`src/rtl/ser_pkg.sv`:
```
// rtl/ser_pkg.sv - shared state encoding, idle level and counter sizing for sequence_serializer
package ser_pkg;

    typedef enum logic [1:0] {
        IDLE   = 2'd0,
        SHIFT  = 2'd1,
        PARITY = 2'd2
    } ser_state_e;

    localparam logic SER_IDLE_LEVEL = 1'b0;

    function automatic int clog2(input int n);
        int r;
        r = 0;
        while ((1 << r) < n) r = r + 1;
        return r;
    endfunction

endpackage

```
`src/rtl/sequence_serializer_if.sv`:
```
// rtl/sequence_serializer_if.sv - parallel word load handshake between word source and serializer
interface sequence_serializer_if #(
    parameter int WIDTH = 8
);
    logic [WIDTH-1:0] load_data;
    logic             load_valid;
    logic             load_ready;

    modport master (output load_data, output load_valid, input load_ready);
    modport slave  (input load_data, input load_valid, output load_ready);
endinterface

```
`src/rtl/sequence_serializer.sv`:
```
// rtl/sequence_serializer.sv - parallel-to-serial front end of the sequence detector; SER_PARITY_EN appends an even-parity bit
module sequence_serializer
    import ser_pkg::*;
#(
    parameter int WIDTH     = 8,
    parameter bit MSB_FIRST = 1'b1
) (
    input  logic                  clk,
    input  logic                  reset,
    sequence_serializer_if.slave  load,
    output logic                  x,
    output logic                  x_valid,
    output logic                  busy,
    output logic                  word_done
);

    localparam int            CW        = clog2(WIDTH);
    localparam logic [CW-1:0] LAST      = CW'(WIDTH - 1);
    localparam logic [1:0]    ST_IDLE   = IDLE;
    localparam logic [1:0]    ST_SHIFT  = SHIFT;
    localparam logic [1:0]    ST_PARITY = PARITY;
`ifdef SER_PARITY_EN
    localparam logic          PAR_EN    = 1'b1;
`else
    localparam logic          PAR_EN    = 1'b0;
`endif

    logic [1:0]       state;
    logic [WIDTH-1:0] sreg;
    logic [CW-1:0]    cnt;
    logic             last_cycle;
    logic             take;
`ifdef SER_PARITY_EN
    logic             par;
`endif

    function automatic logic head(input logic [WIDTH-1:0] w);
        return MSB_FIRST ? w[WIDTH-1] : w[0];
    endfunction

    function automatic logic [WIDTH-1:0] advance(input logic [WIDTH-1:0] w);
        return MSB_FIRST ? (w << 1) : (w >> 1);
    endfunction

    // load_ready is a pure function of state so a new word can chain onto the final bit
    assign last_cycle      = PAR_EN ? (state == ST_PARITY) : ((state == ST_SHIFT) && (cnt == LAST));
    assign load.load_ready = (state == ST_IDLE) || last_cycle;
    assign take            = load.load_valid && load.load_ready;
    assign busy            = (state != ST_IDLE);

    always_ff @(posedge clk) begin
        if (reset) begin
            state     <= ST_IDLE;
            sreg      <= '0;
            cnt       <= '0;
            x         <= SER_IDLE_LEVEL;
            x_valid   <= 1'b0;
            word_done <= 1'b0;
`ifdef SER_PARITY_EN
            par       <= 1'b0;
`endif
        end else if (take) begin
            state     <= ST_SHIFT;
            x         <= head(load.load_data);
            sreg      <= advance(load.load_data);
            cnt       <= '0;
            x_valid   <= 1'b1;
            word_done <= 1'b0;
`ifdef SER_PARITY_EN
            par       <= ^load.load_data;
`endif
        end else if ((state == ST_SHIFT) && (cnt != LAST)) begin
            x         <= head(sreg);
            sreg      <= advance(sreg);
            cnt       <= cnt + 1'b1;
            word_done <= !PAR_EN && (cnt == LAST - 1'b1);
`ifdef SER_PARITY_EN
        end else if (state == ST_SHIFT) begin
            state     <= ST_PARITY;
            x         <= par;
            word_done <= 1'b1;
`endif
        end else begin
            state     <= ST_IDLE;
            cnt       <= '0;
            x         <= SER_IDLE_LEVEL;
            x_valid   <= 1'b0;
            word_done <= 1'b0;
        end
    end

endmodule

```
`src/flat_wrapper.sv`:
```
// flat-port wrapper written by rule: the top's interface ports become plain ports
module sequence_serializer_flat import ser_pkg::*;
#(
    parameter int WIDTH     = 8,
    parameter bit MSB_FIRST = 1'b1
)
  (clk, reset, x, x_valid, busy, word_done, load_load_data, load_load_valid, load_load_ready);
  sequence_serializer_if #(.WIDTH(WIDTH)) load_i ();
  input  logic clk;
  input  logic reset;
  output logic x;
  output logic x_valid;
  output logic busy;
  output logic word_done;
  input wire logic [$bits(load_i.load_data)-1:0] load_load_data;
  input wire logic [$bits(load_i.load_valid)-1:0] load_load_valid;
  output wire logic [$bits(load_i.load_ready)-1:0] load_load_ready;
  assign load_i.load_data = load_load_data;
  assign load_i.load_valid = load_load_valid;
  assign load_load_ready = load_i.load_ready;
  sequence_serializer #(.WIDTH(WIDTH), .MSB_FIRST(MSB_FIRST)) u_core (.clk(clk), .reset(reset), .load(load_i), .x(x), .x_valid(x_valid), .busy(busy), .word_done(word_done));
endmodule
```
`config.mk`:
```
export PLATFORM = ihp-sg13g2
export DESIGN_NAME = sequence_serializer_flat
export DESIGN_NICKNAME = d
export VERILOG_FILES = /design/src/rtl/ser_pkg.sv /design/src/rtl/sequence_serializer_if.sv /design/src/rtl/sequence_serializer.sv /design/src/flat_wrapper.sv
export SDC_FILE = /design/constraint.sdc
export NUM_CORES = 1
export LEC_CHECK = 0
export ABC_AREA = 0
export BUFFER_PORTS_ARGS = -buffer_cell sg13g2_buf_2
export CAP_MARGIN = 5
export CORE_AREA = 22 22 85 88
export DETAILED_ROUTE_END_ITERATION = 12
export DIE_AREA = 0 0 107 110
export PLACE_DENSITY_LB_ADDON = 0.15
export SYNTH_ARGS = -nofsm -noshare
export SYNTH_HDL_FRONTEND = slang
export SYNTH_SLANG_ARGS = --single-unit
```
`constraint.sdc`:
```
create_clock -name clk -period 1.9 [get_ports clk]
set_clock_uncertainty 0.1 [all_clocks]
set_input_delay 0.285 -clock clk [delete_from_list [all_inputs] [get_ports clk]]
set_output_delay 0.285 -clock clk [all_outputs]
set_load 0.02 [all_outputs]
```
==> run metrics <==
hpwl dp=1.65 mm; outcome=completed; Worst EP required=1.51 ns; Finished Layout Cells=98; Hold Fails Final Rpt=0; cell area after synthesis=1210 um2; Die Ht=110 um; max-fanout violation count=0; DR vias/cell=5.12; DRC errors left=0; 1st-pass router iterations=4; initial core utilization=29.9%; top sig layer=Metal4; leak pwr=166 nW; Die Footprint=11,800 um2; CP cell instances=nand3_1, nand2_1, buf_2; Metal2 WL=1.11 mm; die width=107 um; WP buf/inv=1; Synth Warn #=1; diode count=0; Skew-Pair Late Insertion Delay=0.18 ns; Max IR drop VDD=1.50 mV; clk slew on worst S/H paths=0.08 ns; post-CTS sizing=0; CP arrival=0.97 ns; Final nets=110; Metal3 routed WL=963 um; RD Place Congestion=0.472; wirelength, routed=2.09 mm; Post-Synthesis Cells=67; number of DRC markers in iteration 0=16; # H-tree levels=1; Hold Crit Class=input pin to register; family with the most delay on the worst path=simple AND/OR/NAND/NOR gates; first-pass GRT wire length=3.25 mm; initial antenna violation count=0; Final Critical Period=1.35 ns; max incr delay on CP=0.24 ns; CP Max Fanout=7; largest net degree at the start of global routing=9; synth unique cells=20; Post-Place Cells=94; actual slew at the worst max-slew pin=0.241 ns; IO Pins=16; Metal4 WL=13 um; RSZ-0062 raised after global routing=no; Total Routing Usage GR=2.61%; clk sinks=13; Max Cap Viol=0; CTS Buffer Depth=2; GR Overflow Total=0; Layout area overhead=18.5%; critical path's slowest cell=nand3_1; # setup viols final=0; # fillers=277; vias in the first global route=554; commonest non-fill, non-tap cell in the layout=buf_2; total CTS buffers=3; n_taps=0; most frequent cells in the layout=18 x buf_2, 13 x nand2b_1, 13 x dfrbpq_1, 13 x tiehi, 8 x nand2_1; share of cells above drive strength 1=19.4%; Final WS setup=0.548 ns; pre-CTS setup slack=0.739 ns; setup bufs post-CTS=0; Max Slew Vio Count=0; row cnt=17; register bit total from synthesis=13; Slew HR=90.4%; pwr dens=364 nW/um2; Final period util=71.1%; CTS Hold Bufs=0; Max Freq=740 MHz; drt wl/cell=21.3 um; syn_area_per_cell=18.0 um2; port bufs=15; critical path class=register to output port; Antenna Nets Post-Route=0; TritonCTS clock tree=built; Seq/Total Area, Yosys=52.8%; Core ar.=4040 um2; detailed-route via count=502; Root Driver=buf_2; CP Launch Type=register; crit path capture type=output port; Setup TNS=0 ns
==> final timing paths <==
kind | start | end | slack, ns | cells past startpoint
worst max-delay path | u_core.cnt[0] | load_load_ready | 0.55 | 3
worst min-delay path | reset | u_core.x_valid | 0.14 | 2
worst max register to register | u_core.cnt[0] | u_core.sreg[3] | 0.74 | 4
worst min register to register | u_core.sreg[6] | u_core.sreg[7] | 0.21 | 2
==> per-layer routing <==
| layer | GRT usage (%) | up-vias |
|---|---|---|
| Metal5 | 0 | - |
| Metal4 | 0 | 0 |
| Metal3 | 4.27 | 4 |
| Metal2 | 6.37 | 206 |
| Metal1 | - | 292 |
==> cells by family (layout without fill, tap and decap cells) <==
family	Yosys count	count (layout)	share of synthesized area [%]
buffers and inverters	7	26	6.77
AO/OA/AOI/OAI	7	7	7.97
other	1	13	0.602
flip-flops	13	13	52.8
AND/OR/NAND/NOR	35	35	26.5
multiplexers	2	2	3.01
XOR/XNOR	2	2	2.41
==> per-stage QoR <==
| stage | area [um2] | hold slack (ns) | utilization (%) | power (W) |
|---|---|---|---|---|
| 2_1_floorplan | 1290 | 0.177 | - | 0.000422 |
| 3_3_place_gp | 1400 | 0.193 | 34.6 | 0.000437 |
| 3_5_place_dp | 1400 | 0.195 | 34.6 | 0.000437 |
| 4_1_cts | 1430 | 0.140 | 35.4 | 0.000526 |
| 5_1_grt | 1430 | 0.132 | 35.4 | 0.000539 |
| 6_report | 1430 | 0.143 | 35.4 | 0.000521 |
==> synth_stat cells <==
| cell type | instances | share of area, % |
|---|---|---|
| buf_1 | 1 | 0.60 |
| a21oi_1 | 1 | 0.75 |
| xor2_1 | 1 | 1.2 |
| nand2_1 | 8 | 4.8 |
| nor2b_1 | 1 | 0.75 |
| nor2_1 | 3 | 1.8 |
| nand4_1 | 6 | 5.4 |
| inv_2 | 1 | 0.60 |
| buf_2 | 1 | 0.75 |
| xnor2_1 | 1 | 1.2 |
| tiehi | 1 | 0.60 |
| nand3_1 | 1 | 0.75 |
| mux2_1 | 2 | 3.0 |
| dfrbpq_1 | 13 | 53 |
| a221oi_1 | 6 | 7.2 |
| buf_4 | 2 | 2.4 |
| and3_1 | 3 | 3.2 |
| nand2b_1 | 13 | 9.8 |
| inv_1 | 1 | 0.45 |
| buf_8 | 1 | 2.0 |
==> sequential cells by signal, indices dropped and copies added, names as in the netlist <==
name / count
u_core.cnt: 3
u_core.sreg: 7
u_core.word_done: 1
u_core.x: 1
u_core.x_valid: 1
==> where the power goes <==
part / switching [W] / internal, W / total (W)
combinational: 0.0000238 / 0.0000206 / 0.0000445
sequential: 0.00000385 / 0.000380 / 0.000384
clock: 0.0000595 / 0.0000335 / 0.0000931
==> area by class of cell <==
class | count | area [um2] | share of cell area (%)
Clock buffer | 3 | 27.2 | 1.90
Clock inverter | 1 | 5.44 | 0.381
Inverter | 2 | 12.7 | 0.888
Multi-Input combinational cell | 46 | 481 | 33.6
Sequential cell | 13 | 637 | 44.5
Tie cell | 13 | 94.3 | 6.60
Timing Repair Buffer | 20 | 172 | 12.1
No activity file was read; power rests on OpenSTA's default activity.
